`src/rtl/mem_access_unit.sv`:
```
// Load/store adapter between EX/MEM and a word-only data memory.
// Extracts and extends load lanes; sub-word stores use a 2-cycle read-modify-write.
module mem_access_unit #(
    parameter bit BIG_ENDIAN = 1'b0
) (
    input  logic        Clk,
    input  logic        Rst_n,
    input  logic [31:0] Address,
    input  logic [31:0] WriteData,
    input  logic        MemRead,
    input  logic        MemWrite,
    input  logic [1:0]  Size,
    input  logic        Unsigned,
    output logic [31:0] MemAddress,
    output logic [31:0] MemWriteData,
    output logic        MemWriteEn,
    output logic        MemReadEn,
    input  logic [31:0] MemReadData,
    output logic [31:0] ReadData,
    output logic        Stall,
    output logic        AlignErr
);

    typedef enum logic [0:0] {StIdle, StRmwWr} fsmState_e;

    fsmState_e   state;
    logic [31:0] addrQ;
    logic [31:0] mergedQ;
    logic        alignErrQ;

    logic        isByte, isHalf, isWord, misaligned, subStore;
    logic [1:0]  laneByte;
    logic        laneHalf;
    logic [7:0]  byteVal;
    logic [15:0] halfVal;
    logic [31:0] loadVal;
    logic [31:0] merged;

    always_comb begin
        isByte     = (Size == 2'b00);
        isHalf     = (Size == 2'b01);
        isWord     = Size[1];
        misaligned = (isHalf && Address[0]) || (isWord && (Address[1:0] != 2'b00));
        laneByte   = BIG_ENDIAN ? ~Address[1:0] : Address[1:0];
        laneHalf   = BIG_ENDIAN ? ~Address[1] : Address[1];
        subStore   = Rst_n && (state == StIdle) && MemWrite && !misaligned && !isWord;

        unique case (laneByte)
            2'd0:    byteVal = MemReadData[7:0];
            2'd1:    byteVal = MemReadData[15:8];
            2'd2:    byteVal = MemReadData[23:16];
            default: byteVal = MemReadData[31:24];
        endcase
        halfVal = laneHalf ? MemReadData[31:16] : MemReadData[15:0];

        if (isByte) begin
            loadVal = {{24{!Unsigned && byteVal[7]}}, byteVal};
        end else if (isHalf) begin
            loadVal = {{16{!Unsigned && halfVal[15]}}, halfVal};
        end else begin
            loadVal = MemReadData;
        end

        merged = MemReadData;
        if (isByte) begin
            unique case (laneByte)
                2'd0:    merged[7:0]   = WriteData[7:0];
                2'd1:    merged[15:8]  = WriteData[7:0];
                2'd2:    merged[23:16] = WriteData[7:0];
                default: merged[31:24] = WriteData[7:0];
            endcase
        end else if (laneHalf) begin
            merged[31:16] = WriteData[15:0];
        end else begin
            merged[15:0] = WriteData[15:0];
        end
    end

    // Reset gates every enable so a pending RMW write is dropped immediately.
    always_comb begin
        MemAddress   = {Address[31:2], 2'b00};
        MemWriteData = WriteData;
        MemWriteEn   = 1'b0;
        MemReadEn    = 1'b0;
        ReadData     = 32'h0;
        Stall        = 1'b0;
        if (!Rst_n) begin
            MemWriteEn = 1'b0;
        end else if (state == StRmwWr) begin
            MemAddress   = addrQ;
            MemWriteData = mergedQ;
            MemWriteEn   = 1'b1;
        end else if (MemWrite && !misaligned) begin
            if (isWord) begin
                MemWriteEn = 1'b1;
            end else begin
                MemReadEn = 1'b1;
                Stall     = 1'b1;
            end
        end else if (MemRead && !MemWrite && !misaligned) begin
            MemReadEn = 1'b1;
            ReadData  = loadVal;
        end
    end

    always_ff @(posedge Clk or negedge Rst_n) begin
        if (!Rst_n) begin
            state     <= StIdle;
            addrQ     <= 32'h0;
            mergedQ   <= 32'h0;
            alignErrQ <= 1'b0;
        end else begin
            alignErrQ <= (state == StIdle) && (MemRead || MemWrite) && misaligned;
            unique case (state)
                StIdle: begin
                    if (subStore) begin
                        state   <= StRmwWr;
                        addrQ   <= {Address[31:2], 2'b00};
                        mergedQ <= merged;
                    end
                end
                default: state <= StIdle;
            endcase
        end
    end

    assign AlignErr = alignErrQ;

endmodule

```
`config.mk`:
```
export PLATFORM = asap7
export DESIGN_NAME = mem_access_unit
export DESIGN_NICKNAME = d
export VERILOG_FILES = /design/src/rtl/mem_access_unit.sv
export SDC_FILE = /design/constraint.sdc
export NUM_CORES = 1
export LEC_CHECK = 0
export BUFFER_PORTS_ARGS = -buffer_cell BUFx4_ASAP7_75t_R
export CORE_AREA = 1.2 1.2 13.1 13.3
export CORNER = BC
export DETAILED_ROUTE_END_ITERATION = 10
export DIE_AREA = 0 0 14.3 14.5
export GPL_TIMING_DRIVEN = 0
export PLACE_DENSITY = 0.82
export SYNTH_ARGS = -nofsm -noshare
export SYNTH_HDL_FRONTEND = slang
export SYNTH_SLANG_ARGS = --single-unit
```
`constraint.sdc`:
```
# times in ps, capacitances in fF
create_clock -name Clk -period 220 [get_ports Clk]
set_clock_uncertainty 20 [all_clocks]
set_input_delay 11 -clock Clk [delete_from_list [all_inputs] [get_ports Clk]]
set_output_delay 11 -clock Clk [all_outputs]
set_load 1 [all_outputs]
```
## Word-level counts from Yosys, hierarchy flattened

Cells that the tools add are included.

- Flip-flop bits (word level): 64
- Input bits: 103
- Output and inout port bits: 100
- Word-level logic and storage cells: 65

- Eq/ne operators: 3
- Multiplexer cells: 33
- Bitwise logic cells: 1
- Reduce and logical (&&, ||, !) cells: 24

Operator list:

| operator | number |
|---|---|
| 32-bit two-way mux | 11 |
| 16-bit two-way mux | 3 |
| 8-bit two-way mux | 4 |
| 8-bit one-hot mux with 3 select lines | 1 |
| 1-bit two-way mux | 14 |
| 1-bit logical AND | 13 |
| 2-bit by 1-bit == test with 1-bit output (second input constant) | 2 |
| 1-bit logical NOT | 4 |
| 2-bit logical NOT | 2 |
| 3-bit OR reduction | 1 |
| 2-bit == test (second input constant) | 1 |
| 1-bit logical OR | 2 |
| 2-bit AND reduction | 1 |
| 2-bit nonzero test | 1 |
| 1-bit NOT | 1 |

## Longest topological paths before layout

Gate-level depths: netlist of the first run.

- Word-level depth: 9
- Mapped depth: 10
- Depth with buffers taken out: 6

## Worst setup path before layout of the first run

OpenSTA, ideal clock, no wires.

- Kind: input-to-reg
- Start point: input Size[1]
- End point: register mergedQ[24]
- Library setup time: 14.6 ps
- Arrival time: 178.1 ps
- Data required time: 185.4 ps
- Slack: 7.3 ps
- Stages on the path: 10
- Buffers on the path: 5
- Cell sequence: BUFx6f OR2x2 AO22x1 OR5x1 BUFx6f INVx4 BUFx12f BUFx12f BUFx12f OA21x2

- Longest elaborated chain between the ends: 7
- Elaborated cells on any way between the ends: 11
- Classes of those cells: eq/ne: 1; mux: 1; reduce/logical: 9

RTL lines:

| element | RTL line | source |
|---|---|---|
| from (decl) | 12 | `input logic [1:0] Size,` |
| 2-bit by 1-bit == test with 1-bit output | 41 | `isHalf = (Size == 2'b01);` |
| 1-bit logical AND | 43 | `misaligned = (isHalf && Address[0]) \|\| (isWord && (Address[1:0] != 2'b00));` |
| 1-bit logical OR | 43 |  |
| 1-bit logical NOT | 46 | `subStore = Rst_n && (state == StIdle) && MemWrite && !misaligned && !isWord;` |
| 1-bit logical AND (2 in series) | 46 |  |
| 2-bit AND reduction (no line) | -- |  |
| to (signal assigned) | 119 | `mergedQ <= merged;` |
| to (decl) | 28 | `logic [31:0] mergedQ;` |

Parallel ways exist; a longest one is shown, timed or not.
A chain may end at the register's enable or synchronous reset.

## Worst setup path in the final report of the first run

- Start point: register state
- End point: output MemAddress[23]

- Longest elaborated chain between the ends: 2

RTL lines:

| element | RTL line | source |
|---|---|---|
| from (decl) | 26 | `fsmState_e state;` |
| from (signal assigned) | 108 | `state <= StIdle;` |
| from (signal assigned) | 117 | `state <= StRmwWr;` |
| from (signal assigned) | 122 | `default: state <= StIdle;` |
| 32-bit two-way mux | 89 | `end else if (state == StRmwWr) begin` |
| 32-bit two-way mux | 87 | `if (!Rst_n) begin` |
| to (decl) | 14 | `output logic [31:0] MemAddress,` |

No other way between the ends.

==> results of run 1 <==
-- cell usage after synthesis (all sizes together) --
master     instances
OA21              49
TIELO              1
AOI21             16
AOI22              1
NAND2             22
DFFASRHQN         64
AOI211             1
AND2              45
OAI21              4
OA211             23
OR2                2
NOR2              78
AO221             16
AO22               5
OR3                6
NOR3               1
AND5               1
INV               35
AO21             120
AO222              4
BUF               55
OR5                1
AND3              27
TIEHI              1
-- area by class of cell --
class                      count  area [sq um]
multi-input combinational    422          41.8
timing repair buffer         446          40.8
sequential                    64          24.3
fill                         520          18.6
buffer                        52          6.04
tie                           66          2.89
tap                           88          2.57
clock buffer                  13          1.69
inverter                      35          1.65
clock inverter                 3         0.248
-- where the power goes --
| part | switching, mW | internal, mW | leakage [nW] | total [mW] |
|---|---|---|---|---|
| Sequential | 0.0977 | 0.537 | 7.61 | 0.634 |
| Combinational | 0.270 | 0.398 | 69.1 | 0.669 |
| Clock | 0.171 | 0.202 | 1.59 | 0.374 |
| Total | 0.540 | 1.14 | 78.3 | 1.68 |
-- through the flow --
stage | total power [mW] | TNS, ps
4_1_cts | 1.61 | -726
5_1_grt | 1.71 | -1548
6_report | 1.68 | -1100
3_5_place_dp | 1.13 | -5285
3_3_place_gp | 1.12 | -5077
2_1_floorplan | 0.936 | 0
-- cells by family (layout without fill, tap and decap cells) --
logic type      after synthesis  count (layout)  share of synthesized area, %
compound gates              239             239                          34.3
simple gates                183             183                          22.6
buf+inv                      90             549                          9.15
flops                        64              64                          33.9
other cells                   2              66                         0.122
-- metal layers --
metal  vias up  wire, um  track usage (%)
M5           0       143             4.76
M7           -         0                0
M4         170       432             5.19
M2        4349       792             29.1
M3         995      1490             31.8
M6           0         0                0
M1        2968         -                -
-- worst max path at each step --
| stage | start | to | slack (ps) | cells after the start |
|---|---|---|---|---|
| floorplan | Size[1] | mergedQ[24] | 7 | 10 |
| global placement | Rst_n | mergedQ[30] | -50 | 10 |
| detailed placement | Rst_n | mergedQ[30] | -51 | 10 |
| CTS | state | MemReadEn | -13 | 7 |
| global route | state | MemAddress[23] | -22 | 7 |
| finish | state | MemAddress[23] | -17 | 7 |
-- state kept, by name, indices dropped and copies added, names as in the netlist --
name and count:
state 1, addrQ 30, mergedQ 32, AlignErr 1
-- critical path, cell delays in order (launching register included) --
cell and delay (ps):
DFFASRHQNx1 47, INVx2 13, NAND2x2 15, BUFx6f 19
BUFx4f 18, NOR2x1 9, AO21x1 18, BUFx4 19
-- what timing repair did --
action,4_1_cts,5_1_grt
hold endpoints to repair,127,34
setup buffers,10,3
cloned,2,9
gates resized for setup,116,57
pin swaps,5,6
hold buffers,192,33
setup endpoints to repair,113,139
==> flow_summary.ini, run 1 <==
[critical_path]
r2r_slack_ps = 2
rr_worst_depth = 9
crit_type = flop to output pin
required_ps = 189
critPathMaxFanout = 5
r2r_end = addrQ[27]
r2r-start = state
endpoint_kind = output pin
crit_arrival_ps = 206
crit_path_start_kind = flop

[placed_design]
io_buffers = 199
gp_congestion = 0.620
pre_cts_ws_ps = -51.3
placed_cells = 929
dp_hpwl_um = 1760
dpl_cell_area_sq_um = 97.2

[yosys]
netlist_area_sq_um = 71.6
synth_warnings = 1
yosysTopAreaCell = DFFASRHQNx1
seq_area_frac_synth_pct = 33.9
synth_top_area_share_pct = 33.9
avgSynthCellArea_sq_um = 0.124
ys_top_cells_by_area = DFFASRHQNx1 (34%), AO21x1 (15%), NOR2x1 (9.5%)
netlist_instances = 578
synth_cell_types = 29
ys_seq_elements = 64

[clock_tree]
htree_levels = 3
path_clk_slew_ps = 16
clock_sink_count = 64
root_buffer = BUFx4
clock_latency_ps = 46
cts_tree = done
cts-buffers-inserted = 9
max-clock-path-buffers = 2

[die]
die_x_um = 14.3
start_util_pct = 50.9
die_h_um = 14.5
die-area_sq_um = 207
core-area_sq_um = 140
io_pins = 203
rows = 44

[timing]
worst_slew_pin_slew_ps = 242
setup_violations = 95
report.final.slew_viol_count = 0
final.min_clock_period_ps = 237
timing.hold.ws_ps = -0.840
setup_ws_ps = -17.2
hold_viol = 1
clock.fmax_mhz = 4220
rsz0062_at_grt = true
slew_headroom_pct = 24.4
fin_crit_sh_pct = 108

[routing]
drc = 0
drt_iter0_drc = 265
first_pass_iters = 6
totalWireLength_um = 2860
drt.antenna.violating_nets = 0
wl_per_cell_um = 2.40
num_vias = 8482
routed_via_density = 7.13

[cells_and_area]
final_nets = 1199
final_layout_size_suffix_gt1_share_pct = 59.2
fin_util_pct = 86.8
layout_commonest_cell = BUFx2
final_cell_count_no_fill = 1189
antennaDiodeCount = 0
final_cell_mix = BUFx2 (250), BUFx4 (162), AO21x1 (120)
finalInstanceArea_sq_um = 122
area_growth_pct = 70.4

[power_and_ir_drop]
power_density_mw_per_mm2 = 13800
p_leak_nw = 78.3
vdd_drop_max_mv = 4.68

[global_route]
track_usage_pct = 14.6
grt_max_degree = 65
grt_pass1_wl_um = 3920
overflow = 0
grt_pass1_vias = 7573

[job]
maxCapViolCount = 0

[run_status]
status = finished, violations left
violations = negative hold slack, negative setup slack

[worst_hold_path]
worstHoldPathType = primary input to asynchronous set/reset pin
Power figures use the tool's default switching activity.
==> run 2: changes to the inputs <==
ABC_AREA = 1   (was unset)
CORE_AREA = 1.2 1.2 14.4 14.6   (was 1.2 1.2 13.1 13.3)
DIE_AREA = 0 0 15.6 15.8   (was 0 0 14.3 14.5)
PLACE_DENSITY = 0.83   (was 0.82)
==> flow_summary.ini, run 2 <==
[routing]
route.m3.wl_um = 1600
num_vias = 9901
routedLengthm2_um = 929
wl_per_cell_um = 2.13
drt.antenna.violating_nets = 0
first_pass_iters = 4
routed_via_density = 6.80
drc = 0
wl_m4_um = 428
drt_iter0_drc = 106
totalWireLength_um = 3100

[yosys]
yosysTopAreaCell = DFFASRHQNx1
ys.flop_type = DFFASRHQNx1
yosys.cell_count.top_type = AO21x1
seq_area_frac_synth_pct = 25.7
synth_cell_types = 27
ys_seq_elements = 64
avgSynthCellArea_sq_um = 0.116
async_flop_share_pct = 100
ys_top_cells_by_area = DFFASRHQNx1 (26%), OAI21x1 (17%), AO21x1 (13%)
netlist_area_sq_um = 94.2
synth_top_area_share_pct = 25.7
netlist_instances = 813
synth_warnings = 1
synthTopCellsByCount = AO21x1 (139), OAI21x1 (136), INVx1 (120), NOR2x1 (99), DFFASRHQNx1 (64)

[critical_path]
crit_type = flop to output pin
crit_chain = INVx2 > NAND2x2 > BUFx4f > BUFx6f > NOR2x1 > AO21x1 > BUFx4f
critPathMaxFanout = 5
endpoint_kind = output pin
cp_num_buf_inv = 4
crit_family = buffers and inverters
crit_path_top_delay_cell = DFFASRHQNx1
crit_arrival_ps = 213
crit_path_start_kind = flop
critPathMostFrequentCell = BUFx4f
max_stage_delay_ps = 50
required_ps = 189

[timing]
fin_crit_sh_pct = 111
rsz0062_at_grt = true
setup_ws_ps = -23.9
setup_violations = 97
timing.hold.ws_ps = -0.380
worst_slew_pin_slew_ps = 237
report.final.slew_viol_count = 0
final.min_clock_period_ps = 244
clock.fmax_mhz = 4100
hold_viol = 2
slew_headroom_pct = 25.9

[cells_and_area]
antennaDiodeCount = 0
ff_latch_area_sq_um = 24.3
final_nets = 1456
reg_top3 = mergedQ: 32 flops, addrQ: 30 flops
finalInstanceArea_sq_um = 145
nFillCells = 688
multiInputGateArea_sq_um = 58.1
largest_reg_flops = 32
layout_commonest_cell = BUFx2
top_register = mergedQ
final_cell_mix = BUFx2 (294), BUFx4 (155), AO21x1 (139)
final_layout_size_suffix_gt1_share_pct = 44.7
area_growth_pct = 53.6
fin_util_pct = 83.4

[global_route]
overflow = 0
track_usage_pct = 14.3
grt_pass1_vias = 9237
grt_max_degree = 65
grt_pass1_wl_um = 4590

[die]
die-area_sq_um = 246
rows = 49
start_util_pct = 54.3
die_x_um = 15.6
core-area_sq_um = 174
io_pins = 203
die_h_um = 15.8

[clock_tree]
path_clk_slew_ps = 19
clock_latency_ps = 47
clock_sink_count = 64
root_buffer = BUFx4
cts-buffers-inserted = 9
cts_tree = done
max-clock-path-buffers = 2
htree_levels = 3

[placed_design]
gp_congestion = 0.605
dpl_cell_area_sq_um = 120
pre_cts_ws_ps = -43.2
io_buffers = 198
dp_hpwl_um = 2080

[worst_hold_path]
worstHoldPathType = primary input to asynchronous set/reset pin

[run_status]
violations = negative hold slack, negative setup slack
status = finished, violations left

[job]
maxCapViolCount = 0

[power_and_ir_drop]
vdd_drop_max_mv = 4.82
p_leak_nw = 82.2
power_density_mw_per_mm2 = 13300
finalPower_mw = 1.92
run 2: cell count changes in the layout (fill, tap and decap cells not counted), sizes merged, moves of 6 or more:
| cell | delta |
|---|---|
| OAI21 | +132 |
| AOI22 | +28 |
| OA21 | -40 |
| OA211 | -22 |
| OAI22 | +30 |
| OR3 | -6 |
| AO221 | -16 |
| AO21 | +19 |
| NOR2 | +24 |
| AND3 | -25 |
| INV | +86 |
| AND2 | -16 |
| AOI21 | +27 |
| BUF | +40 |
run 2: logic make-up after synthesis:
logic type | after synthesis | synth area share (%)
AOI/OAI and AO/OA | 390 | 45.8
and+or+nand+nor | 160 | 15.2
DFF | 64 | 25.7
xor gates and xnor gates | 1 | 0.170
other | 2 | 0.0928
buffers and inverters | 196 | 13.0
run 2: power by group:
group	switching, mW	total, mW	internal [mW]	leakage [nW]
sequential	0.0820	0.583	0.501	7.24
clock	0.163	0.385	0.221	1.65
combinational	0.479	0.953	0.474	73.3
run 2: per-stage QoR:
stage / setup TNS [ps] / cells
finish: -1775 / 1455
global route: -2211 / 1455
CTS: -1367 / 1432
detailed placement: -3911 / 1173
global placement: -4103 / 1173
floorplan: 0 / 877
run 2: layout make-up:
class                      instances  share of cell area [%]
clock inverter                     1                  0.0504
buffer                            72                    5.69
timing repair buffer             465                    28.3
multi-input combinational        552                    40.1
inverter                         123                    3.79
clock buffer                      14                    1.32
tap                               98                    1.97
tie                               66                    1.99
sequential                        64                    16.8
run 2: final timing paths:
path / from / end / slack [ps] / cells after the start
worst min-delay path: Rst_n / addrQ[19] / -0.4 / 2
min in group Clk: WriteData[7] / mergedQ[7] / 5 / 6
worst min register to register: mergedQ[7] / mergedQ[7] / 32 / 3
worst max-delay path: state / MemWriteData[2] / -24 / 7
max in group asynchronous: Rst_n / mergedQ[17] / 117 / 2
worst max register to register: state / mergedQ[0] / -0.9 / 8
run 2: layer usage:
metal	global-route usage (%)	share of wire (%)	vias to the layer above
M2	29.8	30	5150
M7	0	0	-
M3	31.1	52	897
M1	-	-	3714
M6	0	0	0
M4	4.64	14	140
M5	3.58	4.4	0
run 2: repair_timing:
item / in CTS / in global routing
hold buffers: 239 / 18
resized for setup: 64 / 68
setup endpoints to repair: 96 / 135
gates cloned: 0 / 5
pin swaps: 2 / 7
setup buffers: 6 / 0
hold endpoints to repair: 128 / 9
==> run 3: changes to the inputs <==
CORE_AREA = 2.5 2.5 15.7 15.9   (was 1.2 1.2 14.4 14.6)
DIE_AREA = 0 0 18.2 18.4   (was 0 0 15.6 15.8)
SETUP_SLACK_MARGIN = 10.0   (was unset)
==> flow_summary.ini, run 3 (synthesis gave the netlist of run 2 again) <==
[cells_and_area]
antennaDiodeCount = 0
reg_top3 = mergedQ: 32 flops, addrQ: 30 flops
largest_reg_flops = 32
finalInstanceArea_sq_um = 145
final_cell_mix = BUFx2 (281), BUFx4 (188), AO21x1 (139)
area_growth_pct = 54.4
final_layout_size_suffix_gt1_share_pct = 44.3
final_nets = 1450
final_cell_count_no_fill = 1448
nFillCells = 671
layout_commonest_cell = BUFx2
top_register = mergedQ

[timing]
clock.fmax_mhz = 4080
final.min_clock_period_ps = 245
worst_slew_pin_slew_ps = 232
fin_crit_sh_pct = 111
slew_headroom_pct = 27.5
setup_violations = 97
report.final.slew_viol_count = 0
rsz0062_at_grt = true
hold_viol = 0
setup_ws_ps = -25.0

[routing]
wl_per_cell_um = 2.30
totalWireLength_um = 3320
route.m3.wl_um = 1670
drc = 0
routedLengthm2_um = 978
routed_via_density = 6.89
drt_iter0_drc = 262
first_pass_iters = 4
wl_m4_um = 524
num_vias = 9970
drt.antenna.violating_nets = 0

[critical_path]
critPathLaunch = state
worstSetupEndpoint = MemAddress[15]
crit_chain = INVx1 > NAND2x2 > BUFx6f > BUFx12f > NOR2x1 > AO21x1 > BUFx4
crit_path_start_kind = flop
crit_path_top_delay_cell = DFFASRHQNx1
cp_num_cells = 7
crit_type = flop to output pin
r2r_slack_ps = 6
required_ps = 189
rr_worst_depth = 9
crit_arrival_ps = 214
cp_num_buf_inv = 4
crit_family = buffers and inverters
max_stage_delay_ps = 47
critPathMaxFanout = 7
r2r-start = state
endpoint_kind = output pin
r2r_end = mergedQ[20]

[placed_design]
gp_congestion = 0.611
placed_cells = 1171
dp_hpwl_um = 2330
io_buffers = 198
dpl_cell_area_sq_um = 120

[power_and_ir_drop]
combPwrFrac_pct = 48.4
power_density_mw_per_mm2 = 12600
intPower_mw = 1.13
p_leak_nw = 84.2
clock_power_share_pct = 20.1
seqPwrFrac_pct = 31.6
p_sw_uw = 710
vdd_drop_max_mv = 4.73
p_sw_share_pct = 38.7

[worst_hold_path]
worstHoldPathType = primary input to flop
min_path_cells = 5

[clock_tree]
cts-buffers-inserted = 9
max-clock-path-buffers = 2
clock_latency_ps = 49
root_buffer = BUFx4
cts_tree = done
clock_sink_count = 64
htree_levels = 3
path_clk_slew_ps = 20

[die]
rows = 48
die_x_um = 18.2
core-area_sq_um = 170
die-area_sq_um = 335
die_h_um = 18.4
io_pins = 203
start_util_pct = 55.4

[run_status]
status = finished, violations left
violations = negative setup slack

[global_route]
overflow = 0
grt_pass1_wl_um = 4990
grt_max_degree = 65
grt_pass1_vias = 9219
track_usage_pct = 11.5

[job]
maxCapViolCount = 0
## run 3: changes by cell type in the layout (fill, tap and decap cells not counted), moves of 5 or more
cell and delta:
BUFx12f +12, BUFx2 -13, BUFx3 +5, BUFx4 +33, BUFx4f -40
## run 3: layer usage
metal,vias to the layer above,share of wire (%),GRT usage (%)
M3,880,50,23.8
M6,0,0,0
M4,137,16,5.34
M2,5248,29,23.1
M1,3703,-,-
M5,2,4.7,3.49
M7,-,0,0
## run 3: what timing repair did
item	4_1_cts	5_1_grt
endpoints found under the hold margin	128	4
setup endpoints to repair	97	151
hold buffers	240	4
cloned	4	5
setup buffers	5	4
gates resized for setup	76	49
pin swaps	3	4
## run 3: layout make-up
cell class | count | area [sq um] | share of cell area [%]
Tie cell | 66 | 2.89 | 1.98
Buffer | 73 | 8.79 | 6.04
Sequential cell | 64 | 24.3 | 16.7
Tap cell | 96 | 2.80 | 1.92
Clock buffer | 13 | 1.63 | 1.12
Clock inverter | 3 | 0.262 | 0.180
Multi-Input combinational cell | 551 | 57.9 | 39.8
Inverter | 123 | 5.47 | 3.76
Timing Repair Buffer | 459 | 41.5 | 28.5
## run 3: through the flow
stage	power [mW]	setup TNS, ps	setup slack (ps)	util, %	hold WS, ps
final	1.84	-1985	-25.0	85.5	2.25
after global routing	1.89	-2712	-32.0	85.5	0.0448
after CTS	1.79	-1547	-19.6	83.6	-4.73
after detailed placement	1.31	-3437	-40.5	70.6	10.5
after global placement	1.30	-3333	-40.4	70.6	10.4
after floorplan	1.10	0	35.1	-	-25.9
## run 3: power by group through the flow
stage	Clock (mW)	Sequential, mW	Combinational, mW
floorplan	0	0.578	0.523
global placement	0	0.584	0.719
detailed placement	0	0.585	0.727
CTS	0.366	0.577	0.847
global route	0.382	0.584	0.923
finish	0.368	0.579	0.888
## run 3: worst min path at each step
stage / from / end
2_1_floorplan: Rst_n / AlignErr
3_3_place_gp: Address[20] / addrQ[20]
3_5_place_dp: Address[22] / addrQ[22]
4_1_cts: MemReadData[17] / mergedQ[17]
5_1_grt: MemRead / AlignErr
6_report: MemRead / AlignErr
## run 3: worst reg2reg max path, stage delays in order, from the launching register on
cell         delay [ps]
DFFASRHQNx1          47
AND2x2               21
BUFx3                13
BUFx6f               12
NAND2x2              11
BUFx6f               17
BUFx12f              14
BUFx12f              26
OAI21x1              10
OAI21x1               7
